This run uses the IHP SG13G2 PDK with a modified .lib file. The gates' delay, capacitance and power values were changed, so the results differ from those of the original IHP SG13G2. The other PDK files (.lef, .gds, wire RC) are unchanged.

`src/rtl/keyboard_fifo_pkg.sv`:
```
// -----------------------------------------------------------------------------
// keyboard_fifo_pkg
// Shared definitions for the PS/2 keyboard input path: frame bit constants,
// scan-code constants, the receiver state encoding and a parity helper.
// -----------------------------------------------------------------------------
package keyboard_fifo_pkg;

    localparam logic       PS2_START_BIT = 1'b0;
    localparam logic       PS2_STOP_BIT  = 1'b1;
    localparam logic [7:0] BREAK_CODE    = 8'hF0;
    localparam logic [7:0] EXT_CODE      = 8'hE0;

    typedef enum logic [1:0] {
        IDLE   = 2'd0,
        DATA   = 2'd1,
        PARITY = 2'd2,
        STOP   = 2'd3
    } rx_state_t;

    // PS/2 uses odd parity over the 8 data bits plus the parity bit.
    function automatic logic odd_parity_ok(input logic [7:0] data, input logic par);
        return ^{data, par};
    endfunction

endpackage

```
`src/rtl/keyboard_fifo_ps2_rx.sv`:
```
// -----------------------------------------------------------------------------
// keyboard_fifo_ps2_rx
// PS/2 frame receiver: synchronises the raw PS/2 clock/data, detects falling
// edges of the PS/2 clock and runs the frame FSM (start, 8 data bits LSB
// first, odd parity, stop). A partial frame is abandoned after TIMEOUT cycles
// without a falling edge.
//
// Ports:
//   i_clk        system clock
//   i_rst_n      synchronous active-low reset
//   i_ps2_clk    raw PS/2 clock (asynchronous)
//   i_ps2_data   raw PS/2 data  (asynchronous)
//   o_byte       last good received byte
//   o_byte_valid one-cycle pulse: o_byte holds a freshly received good byte
//   o_err_pulse  one-cycle pulse: bad start/parity/stop or timeout
// -----------------------------------------------------------------------------
module keyboard_fifo_ps2_rx #(
    parameter int TIMEOUT = 50000
) (
    input  logic       i_clk,
    input  logic       i_rst_n,
    input  logic       i_ps2_clk,
    input  logic       i_ps2_data,
    output logic [7:0] o_byte,
    output logic       o_byte_valid,
    output logic       o_err_pulse
);
    import keyboard_fifo_pkg::*;

    localparam int             TW         = $clog2(TIMEOUT + 1);
    localparam logic [TW-1:0]  TIMER_LAST = TW'(TIMEOUT - 1);

    logic [1:0]    r_clk_sync;
    logic [1:0]    r_data_sync;
    logic          r_clk_prev;
    rx_state_t     r_state;
    rx_state_t     w_state_next;
    logic [7:0]    r_shift;
    logic [2:0]    r_bit_idx;
    logic          r_parity;
    logic [TW-1:0] r_timer;
    logic [7:0]    r_byte;
    logic          r_byte_valid;
    logic          r_err_pulse;
    logic          w_fall;
    logic          w_data;
    logic          w_timeout;
    logic          w_valid_next;
    logic          w_err_next;

    // Two-flop synchronisers plus one history flop for edge detection.
    // Idle PS/2 lines are high, so the flops reset to 1 to avoid a false edge.
    always_ff @(posedge i_clk) begin
        if (!i_rst_n) begin
            r_clk_sync  <= 2'b11;
            r_data_sync <= 2'b11;
            r_clk_prev  <= 1'b1;
        end else begin
            r_clk_sync  <= {r_clk_sync[0], i_ps2_clk};
            r_data_sync <= {r_data_sync[0], i_ps2_data};
            r_clk_prev  <= r_clk_sync[1];
        end
    end

    assign w_fall = r_clk_prev & ~r_clk_sync[1];
    assign w_data = r_data_sync[1];

    // Timeout only fires on a cycle with no falling edge, so a late edge
    // arriving exactly at the limit still completes the frame.
    assign w_timeout = (r_state != IDLE) && !w_fall && (r_timer == TIMER_LAST);

    // State register and frame datapath.
    always_ff @(posedge i_clk) begin
        if (!i_rst_n) begin
            r_state      <= IDLE;
            r_shift      <= 8'd0;
            r_bit_idx    <= 3'd0;
            r_parity     <= 1'b0;
            r_timer      <= '0;
            r_byte       <= 8'd0;
            r_byte_valid <= 1'b0;
            r_err_pulse  <= 1'b0;
        end else begin
            r_state      <= w_state_next;
            r_byte_valid <= w_valid_next;
            r_err_pulse  <= w_err_next;
            if (w_valid_next) begin
                r_byte <= r_shift;
            end
            if (r_state == IDLE || w_fall) begin
                r_timer <= '0;
            end else begin
                r_timer <= r_timer + 1'b1;
            end
            if (w_fall) begin
                case (r_state)
                    IDLE:    r_bit_idx <= 3'd0;
                    DATA: begin
                        r_shift   <= {w_data, r_shift[7:1]};
                        r_bit_idx <= r_bit_idx + 3'd1;
                    end
                    PARITY:  r_parity  <= w_data;
                    default: ;
                endcase
            end
        end
    end

    // Next-state logic.
    always_comb begin
        w_state_next = r_state;
        if (w_timeout) begin
            w_state_next = IDLE;
        end else if (w_fall) begin
            case (r_state)
                IDLE:    if (w_data == PS2_START_BIT) w_state_next = DATA;
                DATA:    if (r_bit_idx == 3'd7)       w_state_next = PARITY;
                PARITY:  w_state_next = STOP;
                STOP:    w_state_next = IDLE;
                default: w_state_next = IDLE;
            endcase
        end
    end

    // Output decode: frame verdict is taken on the stop-bit edge.
    always_comb begin
        w_valid_next = 1'b0;
        w_err_next   = 1'b0;
        if (w_timeout) begin
            w_err_next = 1'b1;
        end else if (w_fall) begin
            if (r_state == IDLE && w_data != PS2_START_BIT) begin
                w_err_next = 1'b1;
            end else if (r_state == STOP) begin
                if (w_data == PS2_STOP_BIT && odd_parity_ok(r_shift, r_parity)) begin
                    w_valid_next = 1'b1;
                end else begin
                    w_err_next = 1'b1;
                end
            end
        end
    end

    assign o_byte       = r_byte;
    assign o_byte_valid = r_byte_valid;
    assign o_err_pulse  = r_err_pulse;

endmodule

```
`src/rtl/keyboard_fifo.sv`:
```
// -----------------------------------------------------------------------------
// keyboard_fifo
// Keyboard input feeder: PS/2 receiver, optional break-code filter and a
// scan-code FIFO whose head is presented to the processor as a registered
// 32-bit value.
//
// Ports:
//   clock         system clock
//   reset         synchronous active-low reset
//   ps2_clk       raw PS/2 clock (asynchronous)
//   ps2_data      raw PS/2 data  (asynchronous)
//   keyboard_ack  pop request from the processor's input instruction
//   keyboard_in   head entry zero-extended, 0 when empty
//   fifo_count    number of entries held
//   overflow      sticky: a byte arrived while full and was dropped
//   frame_error   sticky: a bad or timed-out frame was seen
// -----------------------------------------------------------------------------
module keyboard_fifo #(
    parameter int DEPTH        = 8,
    parameter int TIMEOUT      = 50000,
    parameter int FILTER_BREAK = 1
) (
    input  logic                     clock,
    input  logic                     reset,
    input  logic                     ps2_clk,
    input  logic                     ps2_data,
    input  logic                     keyboard_ack,
    output logic [31:0]              keyboard_in,
    output logic [$clog2(DEPTH):0]   fifo_count,
    output logic                     overflow,
    output logic                     frame_error
);
    import keyboard_fifo_pkg::*;

    localparam int AW = $clog2(DEPTH);
    localparam int CW = AW + 1;

    logic [7:0]    r_mem [DEPTH];
    logic [AW-1:0] r_wr_ptr;
    logic [AW-1:0] r_rd_ptr;
    logic [CW-1:0] r_count;
    logic [7:0]    r_head;
    logic          r_skip;
    logic          r_overflow;
    logic          r_frame_error;

    logic [7:0]    w_rx_byte;
    logic          w_rx_valid;
    logic          w_rx_err;
    logic          w_push;
    logic          w_skip_next;
    logic          w_full;
    logic          w_pop;
    logic          w_push_acc;
    logic          w_drop;
    logic [AW-1:0] w_rd_next;
    logic [CW-1:0] w_count_next;
    logic [7:0]    w_head_next;

    keyboard_fifo_ps2_rx #(
        .TIMEOUT (TIMEOUT)
    ) u_ps2_rx (
        .i_clk        (clock),
        .i_rst_n      (reset),
        .i_ps2_clk    (ps2_clk),
        .i_ps2_data   (ps2_data),
        .o_byte       (w_rx_byte),
        .o_byte_valid (w_rx_valid),
        .o_err_pulse  (w_rx_err)
    );

    // Break filter: 0xF0 and the byte after it are swallowed. Extended
    // prefix 0xE0 is treated like any ordinary make code.
    always_comb begin
        w_push      = 1'b0;
        w_skip_next = r_skip;
        if (w_rx_valid) begin
            if (FILTER_BREAK != 0) begin
                if (r_skip) begin
                    w_skip_next = 1'b0;
                end else if (w_rx_byte == BREAK_CODE) begin
                    w_skip_next = 1'b1;
                end else begin
                    w_push = 1'b1;
                end
            end else begin
                w_push = 1'b1;
            end
        end
    end

    // A pop frees a slot in the same cycle, so a push into a full FIFO is
    // still accepted when the processor acknowledges at the same time.
    assign w_full       = (r_count == CW'(DEPTH));
    assign w_pop        = keyboard_ack && (r_count != '0);
    assign w_push_acc   = w_push && (!w_full || w_pop);
    assign w_drop       = w_push && w_full && !w_pop;
    assign w_rd_next    = r_rd_ptr + AW'(w_pop);
    assign w_count_next = r_count + CW'(w_push_acc) - CW'(w_pop);

    // The head register tracks the entry at the post-update read pointer;
    // when that slot is the one being written this cycle, bypass the array.
    always_comb begin
        w_head_next = 8'd0;
        if (w_count_next != '0) begin
            if (w_push_acc && (r_wr_ptr == w_rd_next)) begin
                w_head_next = w_rx_byte;
            end else begin
                w_head_next = r_mem[w_rd_next];
            end
        end
    end

    always_ff @(posedge clock) begin
        if (w_push_acc) begin
            r_mem[r_wr_ptr] <= w_rx_byte;
        end
    end

    always_ff @(posedge clock) begin
        if (!reset) begin
            r_wr_ptr      <= '0;
            r_rd_ptr      <= '0;
            r_count       <= '0;
            r_head        <= 8'd0;
            r_skip        <= 1'b0;
            r_overflow    <= 1'b0;
            r_frame_error <= 1'b0;
        end else begin
            r_skip   <= w_skip_next;
            r_rd_ptr <= w_rd_next;
            r_count  <= w_count_next;
            r_head   <= w_head_next;
            if (w_push_acc) begin
                r_wr_ptr <= r_wr_ptr + 1'b1;
            end
            if (w_drop) begin
                r_overflow <= 1'b1;
            end
            if (w_rx_err) begin
                r_frame_error <= 1'b1;
            end
        end
    end

    assign keyboard_in = {24'd0, r_head};
    assign fifo_count  = r_count;
    assign overflow    = r_overflow;
    assign frame_error = r_frame_error;

endmodule
```
`config.mk`:
```
export PLATFORM = ihp-sg13g2
export DESIGN_NAME = keyboard_fifo
export DESIGN_NICKNAME = d
export VERILOG_FILES = /design/src/rtl/keyboard_fifo_pkg.sv /design/src/rtl/keyboard_fifo_ps2_rx.sv /design/src/rtl/keyboard_fifo.sv
export SDC_FILE = /design/constraint.sdc
export NUM_CORES = 1
export LEC_CHECK = 0
export ABC_CLOCK_PERIOD_IN_PS = 1700
export BUFFER_PORTS_ARGS = -buffer_cell sg13g2_buf_2
export CELL_PAD_IN_SITES_DETAIL_PLACEMENT = 0
export CELL_PAD_IN_SITES_GLOBAL_PLACEMENT = 1
export CORE_MARGIN = 24
export CORE_UTILIZATION = 51
export CTS_CLUSTER_SIZE = 7
export DETAILED_ROUTE_END_ITERATION = 7
export LIB_FILES = /design/modified/sg13g2_stdcell_typ_1p20V_25C.lib
export PLACE_DENSITY = 0.9
export SLEW_MARGIN = 15
export SYNTH_ARGS = -nofsm -noshare
export SYNTH_HDL_FRONTEND = slang
export SYNTH_SLANG_ARGS = --single-unit
```
`constraint.sdc`:
```
create_clock -name clock -period 1.7 [get_ports clock]
set_input_delay 0.085 -clock clock [delete_from_list [all_inputs] [get_ports clock]]
set_output_delay 0.085 -clock clock [all_outputs]
set_load 0.005 [all_outputs]
```
`ihp-sg13g2_excerpts/config.mk`:
```
# From ihp-sg13g2/config.mk (excerpt)
# A value set with ?= is a default, which the design's own settings replace.
export DONT_USE_CELLS += \
sg13g2_lgcp_1 \
sg13g2_sighold \
sg13g2_slgcp_1 \
sg13g2_dfrbp_2
export MIN_ROUTING_LAYER    ?= Metal2
export MAX_ROUTING_LAYER    ?= Metal5
```
`ihp-sg13g2_excerpts/tech.lef`:
```
# From ihp-sg13g2/lef/sg13g2_tech.lef (excerpt)
LAYER Metal2
  TYPE ROUTING ;
  DIRECTION VERTICAL ;
  PITCH 0.48 ;
  WIDTH 0.20 ;
END Metal2
LAYER Metal3
  TYPE ROUTING ;
  DIRECTION HORIZONTAL ;
  PITCH 0.42 ;
  WIDTH 0.20 ;
END Metal3
LAYER Metal4
  TYPE ROUTING ;
  DIRECTION VERTICAL ;
  PITCH 0.48 ;
  WIDTH 0.20 ;
END Metal4
LAYER Metal5
  TYPE ROUTING ;
  DIRECTION HORIZONTAL ;
  PITCH 0.42 ;
  WIDTH 0.20 ;
END Metal5
# From ihp-sg13g2/lef/sg13g2_stdcell.lef (excerpt)
SITE CoreSite
  CLASS CORE ;
  SIZE 0.48 BY 3.78 ;
END CoreSite
```
`ihp-sg13g2_excerpts/setRC.tcl`:
```
# From ihp-sg13g2/setRC.tcl (excerpt)
# kohm/um and pF/um, for estimates until the routed wires are extracted.
set_layer_rc -layer Metal2 -resistance 2.53519E-03 -capacitance 1.69121E-04
set_layer_rc -layer Metal3 -resistance 1.54329E-03 -capacitance 1.82832E-04
set_layer_rc -layer Metal4 -resistance 6.31424E-04 -capacitance 1.66454E-04
set_layer_rc -layer Metal5 -resistance 6.84051E-04 -capacitance 8.57431E-05
set_wire_rc -signal -resistance 2.07259E-03 -capacitance 1.73072E-04
set_wire_rc -clock -resistance 2.48603E-03 -capacitance 1.44812E-04
```
`ihp-sg13g2_excerpts/modified/cells.lib`:
```
/* modified .lib (not the original values) */
/* An excerpt, not the whole library; the values are the modified ones that the flow read. It holds,
   for a selection of cell families, the type with the most total area after synthesis (run 1). It
   also covers part of the worst setup path after layout (run 1). Some of that path's arcs have
   their delay table, with only the index points near the path's slews and loads. Of an arc's
   conditions, only those that set its delay on the path are kept. Further tables are examples, with
   their first few index points only. Everything else is left out. */
/* /design/modified/sg13g2_stdcell_typ_1p20V_25C.lib (modified) */
library (sg13g2_stdcell_typ_1p20V_25C) {
  delay_model : table_lookup;
  capacitive_load_unit (1,pf);
  leakage_power_unit : "1pW";
  time_unit : "1ns";
  voltage_unit : "1V";
  nom_voltage : 1.2;
  power_lut_template (POWER_7x7ds1) {
    variable_1 : input_transition_time;
    variable_2 : total_output_net_capacitance;
  }
  lu_table_template (TIMING_DELAY_7x7ds1) {
    variable_1 : input_net_transition;
    variable_2 : total_output_net_capacitance;
  }
  power_lut_template (passive_POWER_7x1ds1) {
    variable_1 : input_transition_time;
  }
  cell (sg13g2_a21oi_1) {
    area : 9.072;
    cell_leakage_power : 46.9356;
    pin (Y) {
      direction : "output";
      function : "!((A1*A2)+B1)";
      max_capacitance : 0.3;
      timing () {
        related_pin : "A1";
        timing_sense : negative_unate;
        timing_type : combinational;
        cell_rise (TIMING_DELAY_7x7ds1) {
          index_1 ("0.0186, 0.0966");
          index_2 ("0.001, 0.0234");
          values ( \
            "0.0520703, 0.19836", \
            "0.0806391, 0.23439" \
          );
        }
      }
    }
    pin (A1) {
      direction : "input";
      capacitance : 0.00268239;
    }
    pin (A2) {
      direction : "input";
      capacitance : 0.00271405;
    }
    pin (B1) {
      direction : "input";
      capacitance : 0.00256168;
    }
  }
  cell (sg13g2_and2_1) {
    area : 9.072;
    cell_leakage_power : 55.044;
    pin (X) {
      direction : "output";
      function : "(A*B)";
      max_capacitance : 0.3;
      timing () {
        related_pin : "A";
        timing_sense : positive_unate;
        timing_type : combinational;
        cell_rise (TIMING_DELAY_7x7ds1) {
          index_1 ("0.0186, 0.0966");
          index_2 ("0.001, 0.0234, 0.039");
          values ( \
            "0.0908276, 0.185062, 0.244935", \
            "0.134927, 0.230496, 0.290265" \
          );
        }
      }
    }
    pin (A) {
      direction : "input";
      capacitance : 0.00190692;
    }
    pin (B) {
      direction : "input";
      capacitance : 0.00190209;
    }
  }
  cell (sg13g2_buf_1) {
    area : 7.2576;
    cell_leakage_power : 58.468;
    pin (X) {
      direction : "output";
      function : "A";
      max_capacitance : 0.3;
      timing () {
        related_pin : "A";
        timing_sense : positive_unate;
        timing_type : combinational;
        cell_rise (TIMING_DELAY_7x7ds1) {
          index_1 ("0.0966, 0.174, 0.3294");
          index_2 ("0.001, 0.0234, 0.039");
          values ( \
            "0.0705282, 0.126844, 0.163944", \
            "0.0882198, 0.145162, 0.182192", \
            "0.112972, 0.172298, 0.209258" \
          );
        }
      }
      internal_power () {
        related_pin : "A";
        rise_power (POWER_7x7ds1) {
          index_1 ("0.0186, 0.0966, 0.174");
          index_2 ("0.001, 0.0234");
          values ( \
            "0.00548584, 0.00587944", \
            "0.00522533, 0.00554795", \
            "0.0052618, 0.00549847" \
          );
        }
      }
    }
    pin (A) {
      direction : "input";
      capacitance : 0.00215022;
    }
  }
  cell (sg13g2_dfrbpq_1) {
    area : 48.9888;
    cell_leakage_power : 280.784;
    pin (Q) {
      direction : "output";
      function : "IQ";
      max_capacitance : 0.3;
      timing () {
        related_pin : "CLK";
        timing_sense : non_unate;
        timing_type : rising_edge;
        cell_fall (TIMING_DELAY_7x7ds1) {
          index_1 ("0.0186, 0.0966");
          index_2 ("0.001, 0.0234");
          values ( \
            "0.141942, 0.192389", \
            "0.176542, 0.227105" \
          );
        }
      }
    }
    pin (CLK) {
      direction : "input";
      capacitance : 0.00204956;
      internal_power () {
        rise_power (passive_POWER_7x1ds1) {
          index_1 ("0.0186, 0.0966, 0.174");
          values ( \
            "0.010384, 0.0100209, 0.0100457" \
          );
        }
      }
    }
    pin (D) {
      direction : "input";
      capacitance : 0.00105052;
    }
    pin (RESET_B) {
      direction : "input";
      capacitance : 0.00376413;
    }
    ff (IQ,IQN) {
      clear : "RESET_B'";
      clocked_on : "CLK";
      next_state : "D";
    }
  }
  cell (sg13g2_inv_1) {
    area : 5.4432;
    cell_leakage_power : 45.3623;
    pin (Y) {
      direction : "output";
      function : "!(A)";
      max_capacitance : 0.3;
      timing () {
        related_pin : "A";
        timing_sense : negative_unate;
        timing_type : combinational;
        cell_rise (TIMING_DELAY_7x7ds1) {
          index_1 ("0.0186, 0.0966");
          index_2 ("0.001, 0.0234");
          values ( \
            "0.0269398, 0.111215", \
            "0.0521818, 0.166866" \
          );
        }
      }
    }
    pin (A) {
      direction : "input";
      capacitance : 0.0029248;
    }
  }
  cell (sg13g2_mux2_1) {
    area : 18.144;
    cell_leakage_power : 162.584;
    pin (X) {
      direction : "output";
      function : "(!S*A0)+(S*A1)";
      max_capacitance : 0.3;
      internal_power () {
        related_pin : "S";
        rise_power (POWER_7x7ds1) {
          index_1 ("0.0186, 0.0966");
          index_2 ("0.001, 0.0234, 0.039");
          values ( \
            "0.00753372, 0.00784962, 0.00787244", \
            "0.00745791, 0.00775779, 0.00780626" \
          );
        }
      }
    }
    pin (A0) {
      direction : "input";
      capacitance : 0.0025303;
    }
    pin (A1) {
      direction : "input";
      capacitance : 0.002625;
    }
    pin (S) {
      direction : "input";
      capacitance : 0.00459578;
    }
  }
  cell (sg13g2_mux4_1) {
    area : 38.1024;
    pin (X) {
      direction : "output";
      function : "(A0*(!S0*!S1))+(A1*(S0*!S1))+(A2*(!S0*S1))+(A3*(S0*S1))";
      max_capacitance : 0.3;
      timing () {
        related_pin : "S0";
        timing_sense : negative_unate;
        timing_type : combinational;
        when : "(A2 * !A3 * S1)";
        cell_fall (TIMING_DELAY_7x7ds1) {
          index_1 ("0.0186, 0.0966");
          index_2 ("0.001, 0.0234");
          values ( \
            "0.214319, 0.303357", \
            "0.257871, 0.346754" \
          );
        }
      }
    }
    pin (A0) {
      direction : "input";
      capacitance : 0.00253198;
    }
    pin (A1) {
      direction : "input";
      capacitance : 0.00251136;
    }
    pin (A2) {
      direction : "input";
      capacitance : 0.00253076;
    }
    pin (A3) {
      direction : "input";
      capacitance : 0.00258696;
    }
    pin (S0) {
      direction : "input";
      capacitance : 0.00750639;
    }
    pin (S1) {
      direction : "input";
      capacitance : 0.00456643;
    }
  }
  cell (sg13g2_nand2_1) {
    area : 7.2576;
    cell_leakage_power : 38.9979;
    pin (Y) {
      direction : "output";
      function : "!(A*B)";
      max_capacitance : 0.3;
      timing () {
        related_pin : "B";
        timing_sense : negative_unate;
        timing_type : combinational;
        cell_rise (TIMING_DELAY_7x7ds1) {
          index_1 ("0.0186, 0.0966");
          index_2 ("0.039, 0.0648");
          values ( \
            "0.172261, 0.264352", \
            "0.229637, 0.322043" \
          );
        }
      }
    }
    pin (A) {
      direction : "input";
      capacitance : 0.00222217;
    }
    pin (B) {
      direction : "input";
      capacitance : 0.00229315;
    }
  }
  cell (sg13g2_nor2b_1) {
    area : 9.072;
    cell_leakage_power : 50.8006;
    pin (Y) {
      direction : "output";
      function : "!(A+!B_N)";
      max_capacitance : 0.3;
      timing () {
        related_pin : "B_N";
        timing_sense : positive_unate;
        timing_type : combinational;
        cell_fall (TIMING_DELAY_7x7ds1) {
          index_1 ("0.0186, 0.0966, 0.174");
          index_2 ("0.001, 0.0234");
          values ( \
            "0.0518573, 0.0993687", \
            "0.0812449, 0.129796", \
            "0.0994875, 0.148901" \
          );
        }
      }
    }
    pin (A) {
      direction : "input";
      capacitance : 0.00286501;
    }
    pin (B_N) {
      direction : "input";
      capacitance : 0.00222061;
    }
  }
  cell (sg13g2_o21ai_1) {
    area : 9.072;
    cell_leakage_power : 69.652;
    pin (Y) {
      direction : "output";
      function : "!((A1+A2)*B1)";
      max_capacitance : 0.3;
      timing () {
        related_pin : "A2";
        timing_sense : negative_unate;
        timing_type : combinational;
        cell_fall (TIMING_DELAY_7x7ds1) {
          index_1 ("0.0186, 0.0966, 0.174");
          index_2 ("0.001, 0.0234");
          values ( \
            "0.049153, 0.167091", \
            "0.078207, 0.210926", \
            "0.0940891, 0.247065" \
          );
        }
      }
    }
    pin (A1) {
      direction : "input";
      capacitance : 0.00320297;
    }
    pin (A2) {
      direction : "input";
      capacitance : 0.00317357;
    }
    pin (B1) {
      direction : "input";
      capacitance : 0.00304915;
    }
  }
  cell (sg13g2_or4_1) {
    area : 14.5152;
    cell_leakage_power : 86.8763;
    pin (X) {
      direction : "output";
      function : "(A+B+C+D)";
      max_capacitance : 0.3;
      timing () {
        related_pin : "B";
        timing_sense : positive_unate;
        timing_type : combinational;
        cell_fall (TIMING_DELAY_7x7ds1) {
          index_1 ("0.0186, 0.0966");
          index_2 ("0.001, 0.0234");
          values ( \
            "0.188578, 0.278988", \
            "0.216165, 0.306739" \
          );
        }
      }
    }
    pin (A) {
      direction : "input";
      capacitance : 0.0020444;
    }
    pin (B) {
      direction : "input";
      capacitance : 0.00197275;
    }
    pin (C) {
      direction : "input";
      capacitance : 0.00194687;
    }
    pin (D) {
      direction : "input";
      capacitance : 0.00188201;
    }
  }
  cell (sg13g2_tiehi) {
    area : 7.2576;
    cell_leakage_power : 23.2264;
    pin (L_HI) {
      direction : "output";
      function : "1";
    }
  }
  cell (sg13g2_xnor2_1) {
    area : 14.5152;
    cell_leakage_power : 74.0115;
    pin (Y) {
      direction : "output";
      function : "!(A^B)";
      max_capacitance : 0.3;
      timing () {
        related_pin : "A";
        timing_sense : non_unate;
        timing_type : combinational;
        cell_rise (TIMING_DELAY_7x7ds1) {
          index_1 ("0.0186, 0.0966");
          index_2 ("0.001, 0.0234, 0.039");
          values ( \
            "0.0674512, 0.231155, 0.34267", \
            "0.101603, 0.271043, 0.38301" \
          );
        }
      }
    }
    pin (A) {
      direction : "input";
      capacitance : 0.00505961;
    }
    pin (B) {
      direction : "input";
      capacitance : 0.00457948;
    }
  }
}
```
# results with the modified .lib
Word level (Yosys, flattened, before mapping)

Memory sizes are Yosys's and may differ from the RTL's. A register that Yosys moved wholly into a read port is not among the register bits.
Index checks and enable logic that the tools add are counted.

Memories kept: 1
Bits in registers: 58
Memory bits (writable): 64
Input bits: 5
Logic and storage cells: 84
Output and inout port bits: 38

Multiplexer cells: 21
Reduce and logical (&&, ||, !) cells: 27
Bitwise gates (word level): 3
Equal/unequal tests: 9
Add/subtract/negate cells: 6

Memories:

| memory | words | bits a word | read ports | clocked after memory_dff | wr ports | line                | source |
|---|---|---|---|---|---|---|---|
| r_mem  | 8     | 8           | 1          | 1                        | 1        | keyboard_fifo.sv:38 | `logic [7:0] r_mem [DEPTH];` |

Operators by type and width:

| kind                    | number |
|---|---|
| $mux W1                 | 17 |
| $add A16 B1 Y16 const B | 1 |
| $eq A16 B16 Y1 const B  | 1 |
| $reduce_xor A9 Y1       | 1 |
| $eq A8 B8 Y1 const B    | 1 |
| $logic_and A1 B1 Y1     | 8 |
| $pmux W2 S4             | 1 |
| $reduce_and A2 Y1       | 4 |
| $reduce_bool A4 Y1      | 2 |
| $add A3 B1 Y3 const B   | 2 |
| $pmux W3 S2             | 1 |
| $add A4 B1 Y4           | 1 |
| $eq A2 B2 Y1 const B    | 2 |
| $eq A4 B4 Y1 const B    | 1 |
| $logic_not A1 Y1        | 4 |
| $mux W2                 | 2 |
| $reduce_bool A2 Y1      | 2 |
| $reduce_or A2 Y1        | 2 |
| $sub A4 B1 Y4           | 1 |
| $add A3 B1 Y3           | 1 |
| $eq A3 B3 Y1 const B    | 1 |
| $reduce_and A3 Y1       | 1 |
| $eq A2 B1 Y1 const B    | 1 |
| $logic_not A2 Y1        | 1 |
| 5 further kinds         | 7 |

Depth between registers and ports, before layout

Gate-level depths: netlist (run 1).

Depth after elaboration: 10
Depth in mapped cells: 10
Mapped depth without buffers: 6

Hierarchy

A second synthesis (run 1) with hierarchy kept.

Cells, all modules: 614
Area, all modules: 12842.2 um^2

Modules (own cells, without submodules):

| module               | area an instance (um^2) | instances | cells an instance | seq. area each (um^2) |
|---|---|---|---|---|
| keyboard_fifo        | 8850.6                  | 1         | 398               | 4164.0 |
| keyboard_fifo_ps2_rx | 3991.6                  | 1         | 216               | 2204.5 |

Least setup slack after synthesis (run 1)

No wires, ideal clock.

Path type: reg-to-reg
Start point: reg r_count[2], in the netlist fifo_count[2]
End point: reg r_head[0] (read register of r_mem)
Cell stages (with the launch flop): 11
Clock period less this slack: 1.379 ns
Path buffers: 4
Slack: 0.321 ns
Setup time: 0.114 ns
Required time: 1.586 ns
Data arrival time: 1.265 ns
Path through: dfrbpq_1 > buf_8 > or4_1 > buf_4 > nand2_1 > buf_4 > buf_8 > mux4_1 > nor2b_1 > nor4_1 > o21ai_1

Cells in the longest elaborated chain, start to end: 9
Elaborated cells on any way between the ends: 12
Classes of those cells: 3 x add/sub; 1 x eq/ne; 8 x reduce/logical

Ends and longest elaborated chain:

| element                                                 | line                                     | source |
|---|---|---|
| start: declaration                                      | keyboard_fifo.sv:41                      | `logic [CW-1:0] r_count;` |
| start signal: assignment                                | keyboard_fifo.sv:132                     | `r_count <= w_count_next;` |
| $eq A4 B4 Y1 or $reduce_bool A4 Y1 (tied branches)      | keyboard_fifo.sv:94, keyboard_fifo.sv:95 |  |
| $logic_not A1 Y1 or $logic_and A1 B1 Y1 (tied branches) | keyboard_fifo.sv:96, keyboard_fifo.sv:95 |  |
| $logic_or A1 B1 Y1                                      | keyboard_fifo.sv:96                      | `assign w_push_acc = w_push && (!w_full \|\| w_pop);` |
| $logic_and A1 B1 Y1                                     | keyboard_fifo.sv:96                      |  |
| $add A4 B1 Y4                                           | keyboard_fifo.sv:99                      | `assign w_count_next = r_count + CW'(w_push_acc) - CW'(w_pop);` |
| $sub A4 B1 Y4                                           | keyboard_fifo.sv:99                      |  |
| $reduce_bool A4 Y1                                      | keyboard_fifo.sv:105                     | `if (w_count_next != '0) begin` |
| $reduce_and A2 Y1 (no source line)                      | n/a                                      |  |
| $logic_not A1 Y1 (no source line)                       | n/a                                      |  |
| end: declaration                                        | keyboard_fifo.sv:42                      | `logic [7:0] r_head;` |

Several ways; a longest one is shown, not always the timed one.
A chain may end at the register's enable or synchronous reset.

Final worst setup path (run 1)

Start point: reg r_count[1], in the netlist fifo_count[1]
End point: reg r_head[4] (read register of r_mem)

Same word-level chain as after synthesis.

Use of the excerpt's cells after synthesis (run 1)

Instances and area:

| cell type                     | number | area (um^2) |
|---|---|---|
| dfrbpq_1                      | 130    | 6368.5 |
| mux2_1                        | 74     | 1342.7 |
| mux4_1                        | 32     | 1219.3 |
| buf_1                         | 51     | 370.1 |
| nor2b_1                       | 34     | 308.4 |
| nand2_1                       | 35     | 254.0 |
| xnor2_1                       | 17     | 246.8 |
| o21ai_1                       | 27     | 244.9 |
| a21oi_1                       | 24     | 217.7 |
| and2_1                        | 21     | 190.5 |
| inv_1                         | 14     | 76.2 |
| or4_1                         | 3      | 43.5 |
| tiehi                         | 1      | 7.3 |
| types not in the excerpt (24) | 162    | 1696.4 |
| all cells                     | 625    | 12586.5 |

Cell delays on the worst setup path of the routed design (run 1)

Loads are pin plus wire capacitance. Wire resistance can move a delay away from a plain table lookup.

Path type: reg-to-reg
Clock arrival at the launching flip-flop: 0.2922 ns

Arc by arc:

| cell type | arc      | edges        | input wire delay (ns) | input transition (ns) | load (pF) | arc delay (ns) |
|---|---|---|---|---|---|---|
| dfrbpq_1  | CLK to Q | rise to fall | 0.0000                | 0.0200                | 0.0213    | 0.1881 |
| or4_1     | B to X   | fall to fall | 0.0003                | 0.0672                | 0.0081    | 0.2342 |
| nand2_1   | B to Y   | fall to rise | 0.0001                | 0.0585                | 0.0479    | 0.2324 |
| buf_1     | A to X   | rise to rise | 0.0018                | 0.2622                | 0.0242    | 0.1622 |
| mux4_1    | S0 to X  | rise to fall | 0.0004                | 0.0903                | 0.0031    | 0.2625 |
| nor2b_1   | B_N to Y | fall to fall | 0.0000                | 0.0422                | 0.0038    | 0.0667 |
| nor4_1    | A to Y   | fall to rise | 0.0000                | 0.0553                | 0.0071    | 0.1766 |
| o21ai_1   | A2 to Y  | rise to fall | 0.0001                | 0.1538                | 0.0026    | 0.1007 |

Data arrival time: 1.7184 ns
Required time: 1.8793 ns
Slack: 0.1609 ns

# results with the modified .lib
==> impl_results.md, run 1 <==
- Mapped Cells: approximately 630
- Die area: 42060 sq um
- Period minus WS final: ~1.5 ns
- Area share of the largest cell type after synthesis: 50.60%
- Share of layout cells above drive strength 1: 10.47%
- Max layer used: Metal4
- Vias per cell: ~5.8
- Metal2 Wirelength: roughly 13000 um
- WP data arrival: 1.72 ns
- Sequential element share of the synthesized area: ~50%
- Worst Tran Pin Value: between 0.3 and 0.4 ns
- Most used DFF post-synth: dfrbpq_1
- Final setup violation count: 0
- Die span in y: between 200 and 250 um
- Setup crit end: r_head[4]$_SDFF_PN0_
- Register-to-Register Path Depth: 7
- Largest net degree at the start of global routing: 17
- RR Endpoint: r_head[4]$_SDFF_PN0_
- DRT Pass-1 Iters: 4
- Initial antenna violation count: 0
- Final core utilization: 64.05%
- Core area: 23730 sq um
- Required time worst endpoint: 1.88 ns
- Skew-Pair Late Insertion Delay: 0.31 ns
- Ports: 43
- Crit Path Max Fanout: 6
- DRC Markers: 0
- Netlist cell types: 37
- Area added between synthesis and finish: 20.77%
- Reported leakage power: approximately 280 nW
- Yosys reg bits: 130
- Final net count: 836
- I/O Buffers: 18
- Initial core utilization: between 50% and 60%
- CP Class: register to register
- Antenna-violating nets left: 0
- Fin. Hold Viols: 0
- Yosys top cell by area: dfrbpq_1
- Hpwl dp: 15840 um
- Final WL: 22170 um
- Hold Slack: between 0.1 and 0.15 ns
- Period utilization: 90.53%
- H-tree Lvls: 5
- Critical path origin: fifo_count[1]$_SDFF_PN0_
- Worst R2R Start: fifo_count[1]$_SDFF_PN0_
- Pwr Density: a little over 500 nW/um^2
- Worst Setup End Kind: register
- Clock Sinks: 130
- Ant. Diodes: 0
- Clk buf depth: 3
- Area contributors post-synth: dfrbpq_1 (51%), mux2_1 (11%), mux4_1 (9.7%)
- Global-route wire length before repair: between 30000 and 40000 um
- Max frequency: ~0.65 GHz
- Die W: a little over 200 um
- Clock Tree Root: buf_8
- Yosys warns: 1
- Post-route cell area: between 15000 and 20000 sq um
- Mapped Avg Cell Area: 20.14 sq um
- Slew Viols, Final: 0
- Grt ovf: 0
- Max-fanout violation count: 1
- Num CTS Buffers: just under 50
- Startpoint type of the worst setup path: register
- Rows: 40
- GRT Overall Usage: under 10%
- Min-delay worst type: input pin to register
- Routed wl Metal3: around 8800 um
- Synthesized area: around 13000 sq um
- Area after DPL: between 10000 and 15000 sq um
- Max VDD drop: roughly 12 mV
- Well Taps: 0
- CTS tree: done
- Number of global-route vias before repair: 4999
- Max transition margin: 84.18%
- Metal4 wire len: between 700 and 800 um
- Max Cap Viol: 0
- Iteration-0 DRC Markers: between 300 and 400
- Wirelength per Cell: 26.68 um
- Setup TNS: 0 ns
- Failing checks: fanout limit
- Routed via count: between 4k and 5k
- Clock-pin slew on the worst setup and hold paths: 0.02 ns
- Status: finished, violations left
- RePlAce Congestion: 0.4969
- Reg2Reg Setup Slack: 0.16 ns
- Worst Clk Skew: 0.01719 ns
worst max-delay path, stage by stage (launching register included):
cell and delay (ns):
dfrbpq_1 0.19, or4_1 0.23, nand2_1 0.23, buf_1 0.16, mux4_1 0.26, nor2b_1 0.07, nor4_1 0.18, o21ai_1 0.10
layout make-up:
cell class	count	area, sq um
tie cells	154	1118
repair buffers	78	678.6
flip-flops and latches	130	6370
fillers	1146	8531
inverters	14	78.02
clock buffers	51	1519
multi-input cells	404	5438
stage by stage:
stage | power [mW] | cells | setup WS, ns
3_3_place_gp | 3.981 | 776 | 0.09134
2_1_floorplan | 3.981 | 777 | 0.3213
4_1_cts | 7.696 | 830 | 0.06717
6_report | 7.673 | 831 | 0.1609
3_5_place_dp | 3.981 | 776 | 0.07972
5_1_grt | 7.880 | 831 | -0.001670
cell families after synthesis:
group | Yosys count | share of synthesized area, %
compound gates | 58 | 4.411
xor+xnor | 28 | 3.229
buf+inv | 89 | 6.127
flops | 130 | 50.60
mux | 106 | 20.35
other cells | 2 | 0.1153
simple gates | 212 | 15.17
cell usage in the layout, fill, tap and decap left out, types with 5 or more instances in the layout:
| master | netlist | routed |
|---|---|---|
| a21oi_1 | 24 | 24 |
| tielo | 1 | 24 |
| o21ai_1 | 27 | 27 |
| nand2_1 | 35 | 35 |
| nand3_1 | 22 | 22 |
| nor2_1 | 40 | 40 |
| buf_8 | 4 | 35 |
| mux4_1 | 32 | 32 |
| xnor2_1 | 17 | 17 |
| tiehi | 1 | 130 |
| buf_2 | 11 | 25 |
| and2_1 | 21 | 21 |
| buf_1 | 51 | 49 |
| buf_16 | 0 | 16 |
| nor3_1 | 13 | 13 |
| nand2b_1 | 10 | 9 |
| nor4_1 | 14 | 14 |
| inv_1 | 14 | 13 |
| mux2_1 | 74 | 74 |
| dfrbpq_1 | 130 | 129 |
| nor2b_1 | 34 | 34 |
| xor2_1 | 11 | 11 |
| nand4_1 | 5 | 5 |
flip-flops by register name, indices dropped and copies added, names as in the netlist, 2 cells and up:
register	cells
u_ps2_rx.r_timer	16
u_ps2_rx.r_state	2
u_ps2_rx.r_data_sync	2
u_ps2_rx.r_clk_sync	2
u_ps2_rx.r_shift	8
r_head	8
r_rd_ptr	3
fifo_count	4
u_ps2_rx.o_byte	8
r_wr_ptr	3
r_mem	64
u_ps2_rx.r_bit_idx	3
worst min path at each step:
stage,startpoint,to,slack [ns],cells after the start
after global placement,ps2_data,u_ps2_rx.r_data_sync[0]$_SDFF_PN1_,0.25,2
after detailed placement,ps2_data,u_ps2_rx.r_data_sync[0]$_SDFF_PN1_,0.26,2
final,keyboard_ack,r_rd_ptr[0]$_SDFF_PN0_,0.11,4
after floorplan,ps2_clk,u_ps2_rx.r_clk_sync[0]$_SDFF_PN1_,0.19,1
after CTS,keyboard_ack,r_rd_ptr[0]$_SDFF_PN0_,0.09,4
after global routing,keyboard_ack,r_rd_ptr[0]$_SDFF_PN0_,0.08,4
where the power goes:
part	internal [mW]	switching (mW)
registers	3.90	0.00184
logic	0.0152	0.0560
clock network	2.68	1.02
synthesized netlist by cell type, types with 13 or more instances:
master and count:
nor4_1 14, nor2_1 40, xnor2_1 17, and2_1 21, mux2_1 74, nand3_1 22
mux4_1 32, o21ai_1 27, nor2b_1 34, nor3_1 13, a21oi_1 24, dfrbpq_1 130
nand2_1 35, buf_1 51, inv_1 14
metal layers:
metal / global-route usage, % / up-vias
Metal4: 0.07324 / 0
Metal2: 19.47 / 2183
Metal3: 10.31 / 96
Metal1: - / 2561
Metal5: 0 / -
what timing repair did:
item / 4_1_cts / 5_1_grt
resized for setup: 0 / 3
hold buffers: 3 / 0
hold endpoints to repair: 4 / 0
setup endpoints to repair: 0 / 8
setup buffers: 0 / 1
Note: power is estimated with default switching activity, not from simulation.
==> run 2, diff against run 1 <==
--- a/config.mk
+++ b/config.mk
@@ -9,7 +9,7 @@
 export BUFFER_PORTS_ARGS = -buffer_cell sg13g2_buf_2
 export CELL_PAD_IN_SITES_DETAIL_PLACEMENT = 0
-export CELL_PAD_IN_SITES_GLOBAL_PLACEMENT = 1
+export CELL_PAD_IN_SITES_GLOBAL_PLACEMENT = 2
 export CORE_MARGIN = 24
-export CORE_UTILIZATION = 51
+export CORE_UTILIZATION = 44
 export CTS_CLUSTER_SIZE = 7
 export DETAILED_ROUTE_END_ITERATION = 7
==> constraint.sdc (replaced) <==
create_clock -name clock -period 1.7 [get_ports clock]
set_input_delay 0.17 -clock clock [delete_from_list [all_inputs] [get_ports clock]]
set_output_delay 0.17 -clock clock [all_outputs]
set_load 0.005 [all_outputs]
# results with the modified .lib
==> run 2 against run 1 <==
Against the previous run:
- sequential power barely moved
- highest routed layer is now Metal5
- critical endpoint is now r_head[7]$_SDFF_PN0_
- the run still ends with fanout limit unresolved
- clock power barely moved
- routed wire length is 1.6% lower
==> impl_results.md, run 2 (synthesis gave the netlist of run 1 again) <==
- Status: finished, violations left
- Failing checks: fanout limit
- Multi-input logic area: around 5400 sq um
- CTS tree: done
- Worst R2R Start: fifo_count[2]$_SDFF_PN0_
- Setup ws final: approximately 0.13 ns
- GRT Metal4 Usage: less than 1%
- Min-delay worst type: input pin to register
- Crit Path Max Fanout: 8
- Max Cap Viol: 0
- Fill cell count: around 1.5k
- Final net count: between 800 and 900
- Global-route wire length before repair: 34240 um
- Final WL: around 22000 um
- Clk buf depth: 3
- Area added between synthesis and finish: 20.01%
- Routed via count: a little under 5k
- CP bufs+invs: 2
- Clock power share: between 40 and 50%
- Psw: 1.071 mW
- CP Class: register to register
- Vias per cell: ~5.9
- Top Registers: r_mem x64, u_ps2_rx.r_timer x16
- Internal power: 6.588 mW
- Initial core utilization: roughly 45%
- Die span in y: 217.1 um
- Antenna-violating nets left: 0
- WP data arrival: 1.74 ns
- Metal2 Track Usage GR: about 17%
- DRC Markers: 0
- Fin. Hold Viols: 0
- Reg2Reg Setup Slack: 0.13 ns
- Max-fanout violation count: 1
- Crit-path slowest cell: or4_1
- PnR Total Power: between 7 and 8 mW
- Number of global-route vias before repair: ~5.0k
- Reg with most FFs: r_mem
- Commonest non-fill, non-tap cells in the layout: dfrbpq_1 (130), tiehi (130), mux2_1 (74)
- Core area: 28100 sq um
- Share of layout cells above drive strength 1: 10.56%
- H-tree Lvls: 5
- Post-CTS Resized: 0
- Critical path origin: fifo_count[2]$_SDFF_PN0_
- Pre-CTS WS: between 0.1 and 0.15 ns
- Period minus WS final: 1.566 ns
- GRT Overall Usage: about 6.3%
- Startpoint type of the worst setup path: register
- Worst Clk Skew: 0.009763 ns
- Busiest layer in global routing: Metal2
- Routing usage on Metal3: 9.080%
- Rows: 44
- Crit path largest cell delay: approximately 0.28 ns
- Ports: 43
- Clock Sinks: between 100 and 150
- RSZ-0062 raised after global routing: false
- Ant. Diodes: 0
- Cts hold-fix bufs: 0
- Wirelength per Cell: between 20 and 30 um
- Slew Viols, Final: 0
- Max transition margin: between 80 and 90%
- Max FFs per register: 64
- Well Taps: 0
- Iteration-0 DRC Markers: approximately 270
- Required time worst endpoint: between 1.5 and 2 ns
- Skew-Pair Late Insertion Delay: roughly 0.30 ns
- Final setup violation count: 0
- Num CTS Buffers: slightly below 50
- Hpwl dp: 15500 um
- Max VDD drop: 7.151 mV
- Max frequency: 0.6385 GHz
- Setup TNS: 0 ns
- I/O Buffers: 18
- Clock-pin slew on the worst setup and hold paths: 0.02 ns
- HP Start: ps2_clk
- Worst Setup End Kind: register
- Largest net degree at the start of global routing: 17
- Initial antenna violation count: 0
- Setup Buffers After CTS: 0
- Worst path cell trace: or4_1 > nand2_1 > buf_8 > buf_1 > mux4_1 > nor2b_1 > nor4_1 > o21ai_1
- Die area: around 47000 sq um
- Sw Share: around 14%
- Reg area: ~6400 sq um
- RePlAce Congestion: around 0.48
- Combinational share of power: 0.9%
- Worst Tran Pin Value: 0.4239 ns
- Flop pwr share: around half
- DRT Pass-1 Iters: 4
- Grt ovf: 0
- Pwr Density: 507.1 nW/um^2
- Period utilization: ~92%
- Clock Tree Root: buf_8
- Final core utilization: a little over half
- Largest delay contributor family on the critical path: simple AND/OR/NAND/NOR gates
- Die W: 217.1 um
- Reported leakage power: about 390 nW
run 2: cell types whose count changed in the layout (fill, tap and decap cells not counted), sizes merged:
cell         change
dlygate4sd3      -3
buf              -4
run 2: worst register-to-register path, stage by stage (launching register included):
cell      delay [ns]
dfrbpq_1        0.18
or4_1           0.28
nand2_1         0.11
buf_8           0.10
buf_1           0.12
mux4_1          0.27
nor2b_1         0.07
nor4_1          0.19
o21ai_1         0.12
run 2: routing by layer:
metal   vias to the layer above  part of all wire (%)  wire length, um
Metal3                       73                    40             8622
Metal4                        2                   1.4              302
Metal1                     2543                     -                -
Metal5                        -                 0.032                7
Metal2                     2248                    59            12880
run 2: cell type report:
cell class | count | area share, %
Timing Repair Buffer | 71 | 3.916
Tie cell | 154 | 7.399
Inverter | 14 | 0.5045
Clock buffer | 51 | 10.05
Multi-Input combinational cell | 404 | 35.96
Sequential cell | 130 | 42.16
run 2: worst paths after layout:
| path | end | cells after the start |
|---|---|---|
| worst min-delay path | u_ps2_rx.r_clk_sync[0]$_SDFF_PN1_ | 2 |
| worst max register to register | r_head[7]$_SDFF_PN0_ | 8 |
| worst max-delay path | r_head[7]$_SDFF_PN0_ | 8 |
| worst min register to register | u_ps2_rx.r_clk_sync[1]$_SDFF_PN1_ | 1 |
run 2: power by group through the flow:
stage | Combinational, mW | Sequential [mW] | Clock [mW]
floorplan | 0.0566 | 3.92 | 0
global placement | 0.0570 | 3.92 | 0
detailed placement | 0.0569 | 3.92 | 0
CTS | 0.0572 | 3.90 | 3.74
global route | 0.0796 | 3.90 | 3.89
finish | 0.0656 | 3.90 | 3.69
run 2: per-stage QoR:
| step | area [sq um] | std cells | hold slack [ns] |
|---|---|---|---|
| global route | 15100 | 824 | 0.02590 |
| finish | 15100 | 824 | 0.03670 |
| floorplan | 13690 | 777 | 0.2438 |
| detailed placement | 13590 | 773 | 0.2607 |
| global placement | 13590 | 773 | 0.2567 |
| CTS | 15100 | 824 | 0.02028 |
==> run 3, diff against run 2 <==
- CTS_BUF_LIST: default -> sg13g2_buf_16
# results with the modified .lib
==> run 3 against run 2 <==
Against the previous run:
- via count down 0.12%
- the run still ends with fanout limit unresolved
- global-route usage up 0.071 points
- maximum frequency up 0.44%
- worst setup slack better by 0.0068 ns
- routed wire length up 1.2%
- sequential share of layout area down 1.9 points
- count of clock-buffer cells in the layout down 2
- largest cell class unchanged
- final cell count unchanged
- worst hold slack better by 0.069 ns
- clock skew down 0.0057 ns
- power up 20%
- clock power up 42%
==> impl_results.md, run 3 (synthesis gave the netlist of run 1 again) <==
- Largest delay contributor family on the critical path: simple AND/OR/NAND/NOR gates
- Register-to-Register Path Depth: 8
- I/O Buffers: 18
- Setup crit end: r_head[7]$_SDFF_PN0_
- Worst R2R Start: fifo_count[1]$_SDFF_PN0_
- Fill cell count: 1421
- Ports: 43
- Worst Clk Skew: between 0.004 and 0.005 ns
- Max-fanout violation count: 1
- Die span in y: roughly 220 um
- RR Endpoint: r_head[7]$_SDFF_PN0_
- Pwr Density: between 500 and 600 nW/um^2
- Reg with most FFs: r_mem
- Status: finished, violations left
- Hpwl dp: 15500 um
- Core area: between 20000 and 30000 sq um
- H-tree Lvls: 5
- Crit Path Max Fanout: 8
- Placed insts: 773
- Max transition margin: 84.85%
- Wirelength per Cell: about 27 um
- Clock-pin slew on the worst setup and hold paths: 0.02 ns
- Max FFs per register: 64
- Well Taps: 0
- Hold path cells: 2
- Max Cap Viol: 0
- Crit path depth: 8
- Ant. Diodes: 0
- Startpoint type of the worst setup path: register
- Rows: between 40 and 50
- CP Class: register to register
- Final net count: roughly 830
- PnR Total Power: about 9.2 mW
- Period minus WS final: ~1.6 ns
- Number of global-route vias before repair: approximately 5.0k
- Final setup violation count: 0
- Failing checks: fanout limit
- Slew Viols, Final: 0
- Global-route wire length before repair: around 35000 um
- Num CTS Buffers: around 50
- Area added between synthesis and finish: 25.73%
- Min-delay worst type: input pin to register
- Reg2Reg Setup Slack: 0.14 ns
- Die W: roughly 220 um
- CP bufs+invs: 2
- Worst Setup End Kind: register
- DRT Pass-1 Iters: 5
- Crit-path slowest cell: or4_1
- Worst Tran Pin Value: roughly 0.38 ns
- Final WL: roughly 22000 um
- WP data arrival: around 1.7 ns
- Commonest non-fill, non-tap cells in the layout: dfrbpq_1 (130), tiehi (130), mux2_1 (74)
- Hold Slack: 0.1057 ns
- Largest net degree at the start of global routing: 17
- Initial core utilization: around 45%
- Grt ovf: 0
- DRC Markers: 0
- Clock Tree Root: buf_16
- Clock Sinks: between 100 and 150
- Reported leakage power: 382.3 nW
- Routed via count: a little under 5k
- Top Registers: r_mem x64, u_ps2_rx.r_timer x16
- Clk buf depth: 3
- Fin. Hold Viols: 0
- Die area: roughly 47000 sq um
- Antenna-violating nets left: 0
- Share of layout cells above drive strength 1: roughly a tenth
- GRT Overall Usage: approximately 6.3%
- Critical path origin: fifo_count[1]$_SDFF_PN0_
- Period utilization: 91.73%
- Vias per cell: 5.898
- Skew-Pair Late Insertion Delay: between 0.2 and 0.25 ns
- Non-Filler Instances: a little over 800
- CTS tree: done
- RSZ-0062 raised after global routing: false
- Max VDD drop: 7.801 mV
- Iteration-0 DRC Markers: approximately 290
- RePlAce Congestion: 0.4828
- Setup TNS: 0 ns
- Crit path largest cell delay: 0.27 ns
- Required time worst endpoint: around 1.8 ns
- Worst path cell trace: or4_1 > nand2_1 > buf_8 > buf_1 > mux4_1 > nor2b_1 > nor4_1 > o21ai_1
- Max frequency: 0.6413 GHz
- Initial antenna violation count: 0
==> run 3: cell count changes in the layout (fill, tap and decap cells not counted) <==
| cell | previous run | this run |
|---|---|---|
| buf_1 | 42 | 40 |
| buf_4 | 1 | 2 |
| buf_16 | 16 | 49 |
| buf_8 | 34 | 1 |
| buf_2 | 29 | 28 |
| inv_1 | 14 | 16 |
==> run 3: layer usage <==
metal	track usage [%]	part of all wire (%)	vias up	routed length (um)
Metal1	-	-	2541	-
Metal2	17.23	57	2214	12540
Metal4	0.06470	3.5	7	765
Metal5	0	0.38	-	84
Metal3	9.008	39	98	8688
==> run 3: repair_timing <==
action	CTS	global route
setup buffers	0	0
resized for setup	0	1
setup endpoints to repair	0	1
hold buffers	0	0
==> run 3: per-stage QoR <==
step	instance area (sq um)	setup slack, ns	util (%)
after floorplan	13690	0.3213	-
final	15830	0.1406	56.31
after global placement	13590	0.1420	48.35
after global routing	15830	0.01021	56.31
after CTS	15820	0.1328	56.30
after detailed placement	13590	0.1476	48.35
==> run 3: worst register-to-register path, stage delays in order (launching register included) <==
cell and delay [ns]:
dfrbpq_1 0.19, or4_1 0.27, nand2_1 0.11, buf_8 0.10, buf_1 0.12, mux4_1 0.27, nor2b_1 0.07, nor4_1 0.19
o21ai_1 0.12
==> run 3: area by class of cell <==
class	count	area [sq um]	share of cell area [%]
Inverter	14	76.20	0.4815
Clock inverter	2	10.89	0.06879
Tie cell	154	1118	7.063
Timing Repair Buffer	71	596.9	3.772
Multi-Input combinational cell	404	5432	34.33
Clock buffer	49	2223	14.04
Sequential cell	130	6369	40.24
==> run 3: worst min-delay path by stage <==
stage | start | endpoint | slack, ns
after floorplan | u_ps2_rx.r_timer[0]$_SDFF_PP0_ | u_ps2_rx.r_timer[0]$_SDFF_PP0_ | 0.24
after global placement | u_ps2_rx.r_timer[0]$_SDFF_PP0_ | u_ps2_rx.r_timer[0]$_SDFF_PP0_ | 0.26
after detailed placement | u_ps2_rx.r_data_sync[0]$_SDFF_PN1_ | u_ps2_rx.r_data_sync[1]$_SDFF_PN1_ | 0.26
after CTS | ps2_clk | u_ps2_rx.r_clk_sync[0]$_SDFF_PN1_ | 0.09
after global routing | ps2_data | u_ps2_rx.r_data_sync[0]$_SDFF_PN1_ | 0.1
final | ps2_clk | u_ps2_rx.r_clk_sync[0]$_SDFF_PN1_ | 0.11
==> run 3: report_power, final <==
part / internal (mW) / total [mW] / switching, mW
sequential: 3.90 / 3.90 / 0.00201
clock: 4.01 / 5.23 / 1.22
combinational: 0.0117 / 0.0659 / 0.0542
